**src/rtl/nfc_stim_pkg.sv**
```systemverilog
// Shared types and default parameters for the NFC stimulus generator.
// Optional build macro: NFC_STIM_MANCHESTER_EN (Manchester bit coding).
package nfc_stim_pkg;

    typedef enum logic [1:0] {
        ST_IDLE = 2'd0,
        ST_SEND = 2'd1,
        ST_GAP  = 2'd2
    } nfc_state_t;

    localparam int CARRIER_DIV_DEF = 2;
    localparam int BIT_DIV_DEF     = 8;
    localparam int FRAME_W_DEF     = 16;
    localparam int DEPTH_DEF       = 4;
    localparam int GAP_BITS_DEF    = 1;

    // Counter width that stays legal when the terminal count is 0 or 1.
    function automatic int cnt_w(input int n);
        return (n > 1) ? $clog2(n) : 1;
    endfunction

endpackage

```
**src/rtl/nfc_stim_fifo.sv**
```systemverilog
// Frame FIFO holding {dir, data} entries; read data is shown combinationally at the head.
module nfc_stim_fifo
    import nfc_stim_pkg::*;
#(
    parameter int WIDTH = FRAME_W_DEF + 1,
    parameter int DEPTH = DEPTH_DEF
) (
    input  logic             clk,
    input  logic             rst,
    input  logic             push,
    input  logic             pop,
    input  logic [WIDTH-1:0] wr_data,
    output logic [WIDTH-1:0] rd_data,
    output logic             full,
    output logic             empty
);
    localparam int AW = cnt_w(DEPTH);
    localparam int CW = $clog2(DEPTH + 1);
    localparam logic [AW-1:0] PTR_LAST = AW'(DEPTH - 1);

    logic [WIDTH-1:0] mem [DEPTH];
    logic [AW-1:0]    wptr;
    logic [AW-1:0]    rptr;
    logic [CW-1:0]    count;
    logic             do_push;
    logic             do_pop;

    assign full    = (count == CW'(DEPTH));
    assign empty   = (count == '0);
    assign do_push = push && !full;
    assign do_pop  = pop && !empty;
    assign rd_data = mem[rptr];

    always_ff @(posedge clk) begin
        if (rst) begin
            wptr  <= '0;
            rptr  <= '0;
            count <= '0;
        end else begin
            if (do_push) wptr <= (wptr == PTR_LAST) ? '0 : wptr + 1'b1;
            if (do_pop)  rptr <= (rptr == PTR_LAST) ? '0 : rptr + 1'b1;
            case ({do_push, do_pop})
                2'b10:   count <= count + 1'b1;
                2'b01:   count <= count - 1'b1;
                default: count <= count;
            endcase
        end
    end

    // Storage carries no reset; validity is tracked by count alone.
    always_ff @(posedge clk) begin
        if (do_push) mem[wptr] <= wr_data;
    end

endmodule

```
**src/rtl/nfc_stim_gen.sv**
```systemverilog
// NFC stimulus generator: free-running carrier plus queued frames serialised MSB first onto tx or rx.
// Build macro NFC_STIM_MANCHESTER_EN selects Manchester coding instead of NRZ.
module nfc_stim_gen
    import nfc_stim_pkg::*;
#(
    parameter int CARRIER_DIV = CARRIER_DIV_DEF,
    parameter int BIT_DIV     = BIT_DIV_DEF,
    parameter int FRAME_W     = FRAME_W_DEF,
    parameter int DEPTH       = DEPTH_DEF,
    parameter int GAP_BITS    = GAP_BITS_DEF
) (
    input  logic               clk,
    input  logic               rst,
    input  logic [FRAME_W-1:0] frame_data,
    input  logic               frame_dir,
    input  logic               frame_valid,
    output logic               frame_ready,
    output logic               carrier,
    output logic               tx,
    output logic               rx,
    output logic               busy,
    output logic               done,
    output nfc_state_t         fsm_state
);
    localparam int CW      = cnt_w(CARRIER_DIV);
    localparam int DW      = cnt_w(BIT_DIV);
    localparam int BW      = cnt_w(FRAME_W);
    localparam int GAP_CYC = GAP_BITS * BIT_DIV;
    localparam int GW      = cnt_w(GAP_CYC);

    localparam logic [CW-1:0] CAR_LAST = CW'(CARRIER_DIV - 1);
    localparam logic [DW-1:0] DIV_LAST = DW'(BIT_DIV - 1);
    localparam logic [BW-1:0] BIT_LAST = BW'(FRAME_W - 1);
    localparam logic [GW-1:0] GAP_LAST = GW'((GAP_CYC > 0) ? GAP_CYC - 1 : 0);

`ifdef NFC_STIM_MANCHESTER_EN
    localparam logic [DW-1:0] HALF = DW'(BIT_DIV / 2);
    if (BIT_DIV % 2 != 0) begin : g_bit_div_even
        $error("nfc_stim_gen: BIT_DIV must be even for Manchester coding");
    end
`endif

    logic [CW-1:0]      car_cnt;
    nfc_state_t         state, state_n;
    logic [DW-1:0]      div_cnt, div_n;
    logic [BW-1:0]      bit_cnt, bit_n;
    logic [GW-1:0]      gap_cnt, gap_n;
    logic [FRAME_W-1:0] shreg, sh_n;
    logic               dir_r, dir_n;
    logic               lvl, drive, line_n, done_n;
    logic               push, pop, full, empty;
    logic [FRAME_W:0]   rd_data;

    assign frame_ready = !full;
    assign push        = frame_valid && frame_ready;
    assign busy        = (state != ST_IDLE);
    assign fsm_state   = state;

    nfc_stim_fifo #(.WIDTH(FRAME_W + 1), .DEPTH(DEPTH)) u_fifo (
        .clk     (clk),
        .rst     (rst),
        .push    (push),
        .pop     (pop),
        .wr_data ({frame_dir, frame_data}),
        .rd_data (rd_data),
        .full    (full),
        .empty   (empty)
    );

    always_ff @(posedge clk) begin
        if (rst) begin
            car_cnt <= '0;
            carrier <= 1'b0;
        end else if (car_cnt == CAR_LAST) begin
            car_cnt <= '0;
            carrier <= ~carrier;
        end else begin
            car_cnt <= car_cnt + 1'b1;
        end
    end

    // Next-cycle line level is computed here so tx/rx leave a flop.
    always_comb begin
        state_n = state;
        div_n   = div_cnt;
        bit_n   = bit_cnt;
        gap_n   = gap_cnt;
        sh_n    = shreg;
        dir_n   = dir_r;
        lvl     = 1'b0;
        drive   = 1'b0;
        done_n  = 1'b0;
        pop     = 1'b0;
        case (state)
            ST_IDLE: begin
                if (!empty) begin
                    pop     = 1'b1;
                    state_n = ST_SEND;
                    sh_n    = rd_data[FRAME_W-1:0];
                    dir_n   = rd_data[FRAME_W];
                    div_n   = '0;
                    bit_n   = '0;
                    lvl     = rd_data[FRAME_W-1];
                    drive   = 1'b1;
                end
            end
            ST_SEND: begin
                if (div_cnt == DIV_LAST) begin
                    div_n = '0;
                    if (bit_cnt == BIT_LAST) begin
                        done_n  = 1'b1;
                        bit_n   = '0;
                        state_n = (GAP_BITS == 0) ? ST_IDLE : ST_GAP;
                    end else begin
                        bit_n = bit_cnt + 1'b1;
                        sh_n  = shreg << 1;
                        lvl   = sh_n[FRAME_W-1];
                        drive = 1'b1;
                    end
                end else begin
                    div_n = div_cnt + 1'b1;
                    lvl   = shreg[FRAME_W-1];
                    drive = 1'b1;
                end
            end
            ST_GAP: begin
                if (gap_cnt == GAP_LAST) begin
                    gap_n   = '0;
                    state_n = ST_IDLE;
                end else begin
                    gap_n = gap_cnt + 1'b1;
                end
            end
            default: state_n = ST_IDLE;
        endcase
`ifdef NFC_STIM_MANCHESTER_EN
        line_n = drive & ((div_n < HALF) ? lvl : ~lvl);
`else
        line_n = drive & lvl;
`endif
    end

    always_ff @(posedge clk) begin
        if (rst) begin
            state   <= ST_IDLE;
            div_cnt <= '0;
            bit_cnt <= '0;
            gap_cnt <= '0;
            shreg   <= '0;
            dir_r   <= 1'b0;
            tx      <= 1'b0;
            rx      <= 1'b0;
            done    <= 1'b0;
        end else begin
            state   <= state_n;
            div_cnt <= div_n;
            bit_cnt <= bit_n;
            gap_cnt <= gap_n;
            shreg   <= sh_n;
            dir_r   <= dir_n;
            tx      <= dir_n & line_n;
            rx      <= ~dir_n & line_n;
            done    <= done_n;
        end
    end

endmodule
```
**config.mk**
```make
export PLATFORM = asap7
export DESIGN_NAME = nfc_stim_gen
export DESIGN_NICKNAME = d
export VERILOG_FILES = /design/src/rtl/nfc_stim_pkg.sv /design/src/rtl/nfc_stim_fifo.sv /design/src/rtl/nfc_stim_gen.sv
export SDC_FILE = /design/constraint.sdc
export NUM_CORES = 1
export LEC_CHECK = 0
export ABC_AREA = 1
export BUFFER_PORTS_ARGS = -buffer_cell BUFx2_ASAP7_75t_R
export CAP_MARGIN = 10
export CORE_MARGIN = 2
export CORE_UTILIZATION = 25
export CORNER = BC
export CTS_CLUSTER_SIZE = 24
export DETAILED_ROUTE_END_ITERATION = 8
export HOLD_SLACK_MARGIN = 5.0
export SETUP_SLACK_MARGIN = 30.0
export SKIP_LAST_GASP = 1
export SYNTH_ARGS = -nofsm -noshare
export SYNTH_HDL_FRONTEND = slang
export SYNTH_SLANG_ARGS = --single-unit
```
**constraint.sdc**
```tcl
# times in ps, capacitances in fF
create_clock -name clk -period 180 [get_ports clk]
set_input_delay 36 -clock clk [delete_from_list [all_inputs] [get_ports clk]]
set_output_delay 36 -clock clk [all_outputs]
set_load 5 [all_outputs]
```
==> metrics.md, run 1 <==
| Metric | Value |
|---|---|
| Outcome | finished with violations |
| Failing checks | negative setup slack |
| Netlist area before placement | between 70 and 80 sq um |
| Clock skew after layout | around 4.5 ps |
| Final Power | 5300 uW |
| Highest net fanout along the worst path | 3 |
| WHS | 12.6 ps |
| Clk buf depth | 2 |
| Inst Count DP | 800 |
| Yosys Warn Count | 1 |
| Leakage power of the design | 0.0688 uW |
| Net count after synthesis | 643 |
| Type of the worst min-delay path | input port to flip-flop |
| Final Slew Violations | 0 |
| TritonCTS buffer count | 9 |
| First-pass GRT wire length | ~2500 um |
| Total power density per cell area | 52200 nW/um^2 |
| Count of final setup violators | about 90 |
| Final weighted congestion in routability-driven placement | 0.521 |
| Number of nets in the layout | roughly 760 |
| Cell at the root of the clock tree | BUFx4 |
| DR vias/cell | around 6.0 |
| Sinks on Clock Net | 111 |
| IO Port Bufs | 27 |
| Detailed-router iteration count before antenna repair | 2 |
| Number of design-rule violations left by the first detailed-router iteration | 73 |
| Die Area | 474 sq um |
| Worst path arrival time | 154 ps |
| VDD IR max | 0.00885 V |
| Cell type with the largest total area after synthesis | DFFHQNx1 |
| Synth-to-Final Area Change | 28.5% |
| Final hold violation count | 0 |
| Area of placed instances | 88.6 sq um |
| Required arrival time at the worst endpoint | 144 ps |
| Vias in the first global route | approximately 5000 |
| Insertion delay to the later sink of the worst-skew pair | ~52 ps |
| Starting Density | between 20% and 30% |
| Core Box Area | 311 sq um |
| Max-slew headroom at the worst pin | approximately 70% |
| Vertical die dimension | 21.8 um |
| Top achievable clock speed | 5270 MHz |
| Wire length per cell after detailed routing | 1.83 um |
| Count of pins on the block boundary | 28 |
| Post-synthesis async set-or-reset flop share | 0% |
| Share of the cycle needed by the critical path after routing | 105% |
| Avg Synthesized Cell Area | 0.127 sq um |
| Total congestion overflow after global routing | 0 |
| Proportion of synthesized chip area in sequential cells | 41.0% |
| # Max-Cap Violations | 0 |
| Final std cells w/o fill | 877 |
| Summed area of non-filler cells in the final layout | 102 sq um |
| Top cells by area in the synthesized netlist | DFFHQNx1 41%, NAND2x1 13%, OAI21x1 8.0% |
| Dpl ws | 0.139 ps |
| Detailed-route wire length | 1610 um |
| Share of the synthesized area in the top cell type | 41.0% |
| Kind of end point of the critical path | output pin |
| Cell row count | 65 |
| Total number of vias | 5295 |
| TritonCTS clock tree | built |
| Post-Synthesis Cells | between 600 and 700 |
| Worst Max-Slew Pin Slew | 96.8 ps |
| Remaining design rule violation count | 0 |
| Total routing resource utilization after global routing | under 10% |
| Most common cell in the netlist | NAND2x1 |
| Top_reg_cell synth | DFFHQNx1 |
| Clock-pin slew on the worst setup and hold paths | roughly 25 ps |
| Kind of start point of the critical path | flip-flop |
| Pin count of the biggest net entering global routing | 49 |
| Number of library cell types mapped by synthesis | 26 |
| Number of filler cells placed in the layout | 1435 |
| Min Clock Period, post-route | 190 ps |
| Antenna viol nets, final | 0 |
| Number of levels in the clock H-tree | 3 |
| Antenna Diode Count | 0 |
| Most used standard cells in the synthesized netlist | 118 x NAND2x1, 111 x DFFHQNx1, 70 x INVx1 |
| Share of layout cells above drive strength 1 | 39.4% |
| Hpwl dp | 1050 um |
| DIE WIDTH | ~22 um |
| Critical path class | flip-flop to output pin |
| RSZ-0062 raised after global routing | yes |
| Min setup slack post-route | -9.86 ps |
| Number of flip-flops and latches in the synthesized netlist | 111 |
logic make-up (layout without fill, tap and decap cells):
family	Yosys count	count (layout)	share of synthesized area, %
xor+xnor	2	2	0.406
flops	111	111	41.0
compound gates	183	183	26.0
buf+inv	105	229	7.40
simple gates	222	222	25.2
report_power, final:
group	total, uW	switching [uW]	internal (uW)	leakage (uW)
Combinational	2890	1470	1420	0.0504
Clock	487	334	153	0.00115
Sequential	1920	281	1640	0.0172
what timing repair did:
action                                  4_1_cts  5_1_grt
pin swaps                                    34       28
setup buffers                                20       13
hold buffers                                 15        0
hold endpoints to repair                     46        0
gates resized for setup                      99       39
endpoints found under the setup margin      111      113
gates cloned                                 10        3
stage by stage:
| step | utilization (%) | TNS, ps |
|---|---|---|
| floorplan | - | -698 |
| CTS | 31.5 | -456 |
| detailed placement | 28.5 | 0 |
| finish | 32.7 | -455 |
| global route | 32.7 | -1006 |
| global placement | 28.5 | 0 |
routing by layer:
metal	global-route usage (%)	part of all wire [%]	wire, um
M3	8.51	52	829
M4	0.881	3.9	62
M5	1.30	2.5	40
M6	0	0	0
M2	9.14	42	675
M7	0	0	0
final cells by class:
type / count / area, sq um / share of cell area, %
Clock inverter: 6 / 0.554 / 0.546
Inverter: 72 / 3.38 / 3.33
Tap cell: 130 / 3.79 / 3.73
Sequential cell: 111 / 32.5 / 32.0
Multi-Input combinational cell: 407 / 44.1 / 43.4
Timing Repair Buffer: 141 / 16.3 / 16.0
Clock buffer: 10 / 0.991 / 0.976
cell usage in the layout (no fill, tap or decap), types with 6 or more instances in the layout:
| cell | instances |
|---|---|
| OAI21x1 | 54 |
| AOI21x1 | 24 |
| NOR2x1 | 56 |
| BUFx3 | 49 |
| AO21x1 | 30 |
| NAND2x1 | 77 |
| AOI211x1 | 14 |
| BUFx6f | 51 |
| NAND2x2 | 43 |
| DFFHQNx2 | 6 |
| OA21x2 | 56 |
| NOR2x2 | 15 |
| AND3x1 | 22 |
| DFFHQNx1 | 105 |
| INVx1 | 67 |
| BUFx2 | 35 |
| BUFx4 | 10 |
critical path, cell delays in order, from the launching register on:
cell and delay, ps:
DFFHQNx2 56, NAND2x2 17, BUFx6f 15, BUFx6f 13
worst paths after layout:
path | from | to | slack, ps | depth (start not counted)
worst max-delay path | fsm_state[1] | busy | -10 | 3
worst min-delay path | frame_data[10] | u_fifo.mem[1][10] | 13 | 3
worst max register to register | u_fifo.count[1] | u_fifo.mem[0][12] | -9 | 8
worst min register to register | gap_cnt[2] | gap_cnt[2] | 44 | 1
state kept, by name (all words and copies together), names as in the netlist, 2 cells and up, named ones only:
name,count
bit_cnt,4
div_cnt,3
fsm_state,2
gap_cnt,3
shreg,16
u_fifo.count,3
u_fifo.mem,68
u_fifo.rptr,2
u_fifo.wptr,2
Note: power is estimated with default switching activity, not from simulation.
==> run 2: changes to the inputs <==
Settings changed: GPL_TIMING_DRIVEN set to 0.
==> run 2 against run 1 <==
The flow still finishes with violations (negative setup slack). Power down 2.1%. Clock skew up 0.33 ps. Register-to-register slack about the same. Count of clock-buffer cells in the layout up 2.
==> metrics.md, run 2 (synthesis results as in run 1) <==
| Metric | Value |
|---|---|
| Final Slew Violations | 0 (unchanged) |
| Flip-flop count of the largest register after layout | 68 (unchanged) |
| Highest net fanout along the worst path | 5 (+2) |
| Count of pins on the block boundary | 28 (unchanged) |
| Wire length per cell after detailed routing | 1.99 um (+8.4%) |
| Leading cell types in the layout, fill and taps excluded | 107 x DFFHQNx1, 81 x NAND2x1, 67 x INVx1 |
| Synth-to-Final Area Change | 25.5% |
| Total congestion overflow after global routing | 0 (unchanged) |
| Total number of vias | 5411 (+2.2%) |
| Sinks on Clock Net | 111 (unchanged) |
| Kind of start point of the critical path | flip-flop |
| Worst Max-Slew Pin Slew | 62.6 ps (-34.2 ps) |
| Vias in the first global route | 4949 (-1.2%) |
| Number of design-rule violations left by the first detailed-router iteration | 76 (+4.1%) |
| IO Port Bufs | 26 (-3.7%) |
| Area of placed instances | 85.8 sq um (-3.1%) |
| Max-slew headroom at the worst pin | 80.4% (+11 points) |
| Share of the cycle needed by the critical path after routing | 105% (-0.13 points) |
| First-pass GRT wire length | 2670 um (+5.1%) |
| Die Area | 474 sq um (unchanged) |
| Clk buf depth | 2 (unchanged) |
| Number of nets in the layout | 761 (-0.13%) |
| # Max-Cap Violations | 0 (unchanged) |
| WHS | 13.4 ps (+0.860 ps) |
| Total routing resource utilization after global routing | 4.45% (+0.34 points) |
| Leakage power of the design | 0.0656 uW (-4.7%) |
| Starting Density | 25.4% (unchanged) |
| Vertical die dimension | 21.8 um (unchanged) |
| Pin count of the biggest net entering global routing | 17 (-65%) |
| Min setup slack post-route | -9.64 ps (+0.226 ps) |
| Antenna Diode Count | 0 (unchanged) |
| Outcome | finished with violations |
| Count of final setup violators | 91 (+3.4%) |
| Largest registers in the final layout | u_fifo.mem (68), shreg (16), bit_cnt (4) |
| Detailed-router iteration count before antenna repair | 2 (unchanged) |
| Clock skew after layout | 4.81 ps (+0.327 ps) |
| Hpwl dp | 1160 um (+11%) |
| Insertion delay to the later sink of the worst-skew pair | 52 ps (about the same) |
| RSZ-0062 raised after global routing | yes |
| Core Box Area | 311 sq um (unchanged) |
| Top achievable clock speed | 5270 MHz (+0.12%) |
| Cell row count | 65 (unchanged) |
| Final Power | 5180 uW (-2.1%) |
| Number of levels in the clock H-tree | 3 (unchanged) |
| Number of filler cells placed in the layout | 1424 (-0.77%) |
| Final hold violation count | 0 (unchanged) |
| Cell at the root of the clock tree | BUFx4 |
| VDD IR max | 0.00960 V (+8.4%) |
| Antenna viol nets, final | 0 (unchanged) |
| Min Clock Period, post-route | 190 ps (-0.226 ps) |
| TritonCTS buffer count | 9 (unchanged) |
| TritonCTS clock tree | built |
| Failing checks | negative setup slack |
| Leading cell type in the layout, fill and taps excluded | DFFHQNx1 |
| Detailed-route wire length | 1740 um (+8.1%) |
| DR vias/cell | 6.18 (+2.4%) |
| Type of the worst min-delay path | input port to flip-flop |
| Summed area of non-filler cells in the final layout | 99.2 sq um (-2.3%) |
| Worst path arrival time | 233 ps (+79 ps) |
| Final weighted congestion in routability-driven placement | 0.544 (+4.4%) |
| Remaining design rule violation count | 0 (unchanged) |
| Kind of end point of the critical path | flip-flop |
| Clock-pin slew on the worst setup and hold paths | 26 ps (about the same) |
| Total power density per cell area | 52300 nW/um^2 (+0.20%) |
| Largest reg by FF count | u_fifo.mem |
| Critical path class | flip-flop to flip-flop |
| Share of layout cells above drive strength 1 | 37.6% (-1.8 points) |
| DIE WIDTH | 21.8 um (unchanged) |
| Required arrival time at the worst endpoint | 223 ps (+79 ps) |
## run 2: cell count changes in the layout (fill, tap and decap cells not counted), sizes merged
cell,delta
NAND2,+1
INV,-3
## run 2: final timing paths
kind         slack [ps]  cells past startpoint       startpoint                 to
max                 -10                      6  u_fifo.count[1]  u_fifo.mem[0][16]
min                  13                      3              rst         gap_cnt[2]
max reg2reg         -10                      6  u_fifo.count[1]  u_fifo.mem[0][16]
min reg2reg          44                      1       gap_cnt[2]         gap_cnt[2]
## run 2: final cells by class
| class | instances | area [sq um] | share of cell area [%] |
|---|---|---|---|
| Buffer | 33 | 4.01 | 4.04 |
| Clock buffer | 12 | 1.22 | 1.23 |
| Clock inverter | 3 | 0.219 | 0.221 |
| Inverter | 72 | 3.37 | 3.40 |
| Multi-Input combinational cell | 408 | 43.6 | 43.9 |
| Sequential cell | 111 | 32.4 | 32.7 |
| Tap cell | 130 | 3.79 | 3.82 |
| Timing Repair Buffer | 106 | 10.6 | 10.6 |
## run 2: repair_timing
| action | in CTS | in global routing |
|---|---|---|
| setup endpoints to repair | 113 | 111 |
| resized for setup | 92 | 25 |
| pin swaps | 21 | 32 |
| setup buffers | 39 | 15 |
| hold buffers | 16 | 0 |
| gates cloned | 7 | 4 |
| endpoints found under the hold margin | 47 | 0 |
## run 2: through the flow
stage	instances	setup slack (ps)	util [%]	TNS, ps
CTS	856	-8.64	30.9	-279
global route	875	-14.4	31.9	-942
detailed placement	779	-46.4	27.6	-2157
floorplan	623	-28.0	-	-698
finish	875	-9.64	31.9	-501
global placement	779	-49.6	27.6	-2114
## run 2: critical path, stage by stage, from the launching register on
cell and delay [ps]:
DFFHQNx2 52, NAND2x2 9, OAI21x1 23, NOR2x2 23, NAND2x1 28, BUFx2 26, OA21x2 18
## run 2: report_power, final
group | switching (uW) | internal (uW)
Sequential | 276 | 1640
Clock | 310 | 164
Combinational | 1470 | 1330
## run 2: metal layers
metal / vias to the layer above / track usage (%) / wire length [um]
M4: 28 / 0.784 / 77
M3: 148 / 8.85 / 873
M2: 3005 / 10.5 / 745
M7: - / 0 / 0
M1: 2230 / - / -
M6: 0 / 0 / 0
M5: 0 / 1.42 / 43
==> run 3: changes to the inputs <==
Settings changed: ABC_AREA 1 to not set.
==> run 3 against run 2 <==
Largest power group unchanged. Hold slack lost 3.4 ps. Final area shrank 3.3%. The run still ends with negative setup slack unresolved. Critical endpoint is now shreg[5]. First-iteration DRC count grew 45%. Area after synthesis shrank 8.2%. Clock power grew 7.4%. Power shrank 19%. Count of clock-buffer cells in the layout is the same. Sequential power shrank 12%. Setup slack lost 3.2 ps. Utilization grew 1.9 points.
==> metrics.md, run 3 <==
| Metric | Value |
|---|---|
| Outcome | finished with violations |
| Failing checks | negative setup slack |
| Routed length on M4 | 95 um (+23%) |
| Min setup slack post-route | -12.8 ps (-3.17 ps) |
| Yosys Warn Count | 1 (unchanged) |
| Flip-flop count of the largest register after layout | 68 (unchanged) |
| Delay of the slowest critical-path stage | 41 ps (-11 ps) |
| Final Slew Violations | 0 (unchanged) |
| Insertion delay to the later sink of the worst-skew pair | 52 ps (about the same) |
| Number of levels in the clock H-tree | 3 (unchanged) |
| Worst setup startpoint | u_fifo.count[1] |
| Share of layout cells above drive strength 1 | 43.8% (+6.2 points) |
| Critical register-to-register path endpoint | shreg[5] |
| Vertical die dimension | 21.0 um (-3.4%) |
| Critical path class | flip-flop to flip-flop |
| IO Port Bufs | 27 (+3.8%) |
| CP most frequent cell | BUFx6f |
| Sinks on Clock Net | 111 (unchanged) |
| Kind of end point of the critical path | flip-flop |
| Cell count along the critical path | 8 (+2) |
| Most used standard cells in the synthesized netlist | 111 x DFFHQNx1, 75 x AO21x1, 64 x INVx1, 64 x NOR2x1, 42 x NAND2x1 |
| Sequential standard cell area | 32.4 sq um (about the same) |
| VDD IR max | 0.00821 V (-15%) |
| Worst reg-to-reg path cell count | 8 (+2) |
| Summed area of non-filler cells in the final layout | 95.9 sq um (-3.3%) |
| First-pass GRT wire length | 2460 um (-7.9%) |
| Cell Chain, Critical Path | BUFx6f > AND3x4 > OR2x2 > BUFx6f > AO32x2 > NOR2x2 > BUFx3 > AO32x1 |
| Type of the worst min-delay path | input port to flip-flop |
| Die Area | 442 sq um (-6.7%) |
| Total congestion overflow after global routing | 0 (unchanged) |
| Capture point of the critical path | shreg[5] |
| Proportion of synthesized chip area in sequential cells | 44.6% (+3.7 points) |
| Min Clock Period, post-route | 193 ps (+3.17 ps) |
| Total routing resource utilization after global routing | 4.45% (about the same) |
| Cell type with the largest total area after synthesis | DFFHQNx1 |
| Kind of start point of the critical path | flip-flop |
| Final weighted congestion in routability-driven placement | 0.538 (-1.0%) |
| Starting Density | 25.5% (+0.13 points) |
| Cell at the root of the clock tree | BUFx4 |
| Number of design-rule violations left by the first detailed-router iteration | 110 (+45%) |
| # Max-Cap Violations | 0 (unchanged) |
| Setup TNS Final | -342 ps (+159 ps) |
| Largest registers in the final layout | u_fifo.mem (68), shreg (16), bit_cnt (4) |
| Number of flip-flops and latches in the synthesized netlist | 111 (unchanged) |
| Number of filler cells placed in the layout | 1291 (-9.3%) |
| Number of nets in the layout | 700 (-8.0%) |
| Cell row count | 62 (-4.6%) |
| TritonCTS buffer count | 9 (unchanged) |
| Most common cell in the netlist | DFFHQNx1 |
| Antenna Diode Count | 0 (unchanged) |
| Final hold violation count | 0 (unchanged) |
| Pin count of the biggest net entering global routing | 19 (+2) |
| Leading cell type in the layout, fill and taps excluded | DFFHQNx1 |
| Layout Utilization | 33.8% (+1.9 points) |
| Count of final setup violators | 79 (-13%) |
| Net count after synthesis | 588 (-8.6%) |
| DIE WIDTH | 21.0 um (-3.4%) |
| Detailed-route wire length | 1620 um (-6.8%) |
| Leading cell types in the layout, fill and taps excluded | 108 x DFFHQNx1, 74 x AO21x1, 63 x INVx1 |
| Total number of vias | 5111 (-5.5%) |
| Sum of routed wire segments on M2 | 719 um (-3.5%) |
| Total power density per cell area | 43700 nW/um^2 (-16%) |
| Required arrival time at the worst endpoint | 222 ps (about the same) |
| TritonCTS clock tree | built |
| Detailed-router iteration count before antenna repair | 4 (+2) |
| Share of the cycle needed by the critical path after routing | 107% (+1.8 points) |
| Routed wire length on M3 | 771 um (-12%) |
| DR vias/cell | 6.32 (+2.2%) |
| CP delay by family, top | simple AND/OR/NAND/NOR gates |
| RSZ-0062 raised after global routing | yes |
| Synth-to-Final Area Change | 32.3% |
| Top achievable clock speed | 5190 MHz (-1.6%) |
| Launch instance of the worst register-to-register path | u_fifo.count[1] |
| Worst path arrival time | 235 ps (+2 ps) |
| Avg Synthesized Cell Area | 0.128 sq um (+0.66%) |
| Leakage power of the design | 0.0689 uW (+5.0%) |
| Count of buffer and inverter cells on the critical path | 3 (+2) |
| Max-slew headroom at the worst pin | 85.0% (+4.6 points) |
| Remaining design rule violation count | 0 (unchanged) |
| Clk buf depth | 2 (unchanged) |
| Count of pins on the block boundary | 28 (unchanged) |
| Footprint of the multi-input gates | 37.7 sq um (-14%) |
| Antenna viol nets, final | 0 (unchanged) |
| Highest-delay cell along the critical path | DFFHQNx1 |
| Number of library cell types mapped by synthesis | 31 (+19%) |
| Core Box Area | 284 sq um (-8.7%) |
| Share of the synthesized area in the top cell type | 44.6% (+3.7 points) |
| Highest net fanout along the worst path | 4 (-1) |
| Worst Max-Slew Pin Slew | 48.0 ps (-14.6 ps) |
| Netlist area before placement | 72.5 sq um (-8.2%) |
| Final Power | 4190 uW (-19%) |
| Flop-to-flop setup slack | -13 ps (-3 ps) |
| Post-Synthesis Cells | 568 (-8.8%) |
| Clock skew after layout | 4.55 ps (-0.266 ps) |
| Largest reg by FF count | u_fifo.mem |
| Vias in the first global route | 4646 (-6.1%) |
| Hpwl dp | 1070 um (-7.7%) |
| Clock-pin slew on the worst setup and hold paths | 24 ps (about the same) |
| Wire length per cell after detailed routing | 2.00 um (+0.76%) |
| Top_reg_cell synth | DFFHQNx1 |
| Top cells by area in the synthesized netlist | DFFHQNx1 45%, AO21x1 9.0%, NOR2x1 7.7% |
| Area of placed instances | 83.0 sq um (-3.4%) |
| Post-synthesis async set-or-reset flop share | 0% (unchanged) |
run 3: cell types whose count changed after synthesis, sizes merged, moves of 9 or more:
cell,previous run,this run
AND2,5,23
AND3,23,14
AO21,31,75
AO32,0,19
AOI21,24,3
AOI211,14,2
NAND2,120,43
OA21,56,6
OA211,2,36
OAI21,54,6
OR3,0,38
run 3: worst register-to-register path, stage delays in order, from the launching register on:
cell and delay [ps]:
DFFHQNx1 41, BUFx6f 17, AND3x4 19, OR2x2 17, BUFx6f 13, AO32x2 30, NOR2x2 13, BUFx3 16
AO32x1 18
run 3: stage by stage:
| stage | setup WS, ps | cells | hold slack, ps |
|---|---|---|---|
| 2_1_floorplan | -22.4 | 568 | 38.8 |
| 3_3_place_gp | -35.1 | 719 | 40.7 |
| 3_5_place_dp | -34.7 | 719 | 39.9 |
| 4_1_cts | -11.7 | 798 | 8.57 |
| 5_1_grt | -16.1 | 809 | 8.58 |
| 6_report | -12.8 | 809 | 9.99 |
run 3: where the power goes:
| group | switching, uW | internal, uW | total (uW) |
|---|---|---|---|
| combinational | 857 | 1140 | 2000 |
| sequential | 228 | 1460 | 1690 |
| clock | 333 | 175 | 508 |
| total | 1420 | 2770 | 4190 |
run 3: cell families after synthesis:
| group | synth area share (%) |
|---|---|
| simple gates | 24.0 |
| xor+xnor | 1.55 |
| flops | 44.6 |
| buf+inv | 9.11 |
| compound gates | 20.7 |
run 3: per-layer routing:
metal / vias to the layer above / part of all wire, % / GRT usage (%)
M7: - / 0 / 0
M6: 0 / 0 / 0
M5: 0 / 2.0 / 0.908
M4: 28 / 5.9 / 1.25
M3: 191 / 48 / 8.79
M2: 2778 / 44 / 10.6
M1: 2114 / - / -
run 3: how the worst min path moves through the flow:
stage                   startpoint                end  slack, ps  depth (start not counted)
CTS                 frame_data[13]  u_fifo.mem[3][13]          9                          3
floorplan               div_cnt[2]         div_cnt[2]         39                          1
detailed placement      div_cnt[2]         div_cnt[2]         40                          1
global route        frame_data[10]  u_fifo.mem[2][10]          9                          3
global placement        div_cnt[2]         div_cnt[2]         41                          1
finish              frame_data[15]  u_fifo.mem[3][15]         10                          3
run 3: repair_timing:
item                       in CTS  in global routing
gates resized for setup        81                 34
cloned                         10                  2
setup endpoints to repair     110                114
setup buffers                  36                  9
pin swaps                      25                 16
hold buffers                   17                  0
hold endpoints to repair       54                  0
run 3: final cells by class:
cell class                 count  share of cell area, %
clock buffer                  12                   1.28
tap                          124                   3.77
inverter                      66                   3.21
multi-input combinational    350                   39.3
buffer                        41                   6.81
sequential                   111                   33.8
clock inverter                 4                  0.669
timing repair buffer         101                   11.2
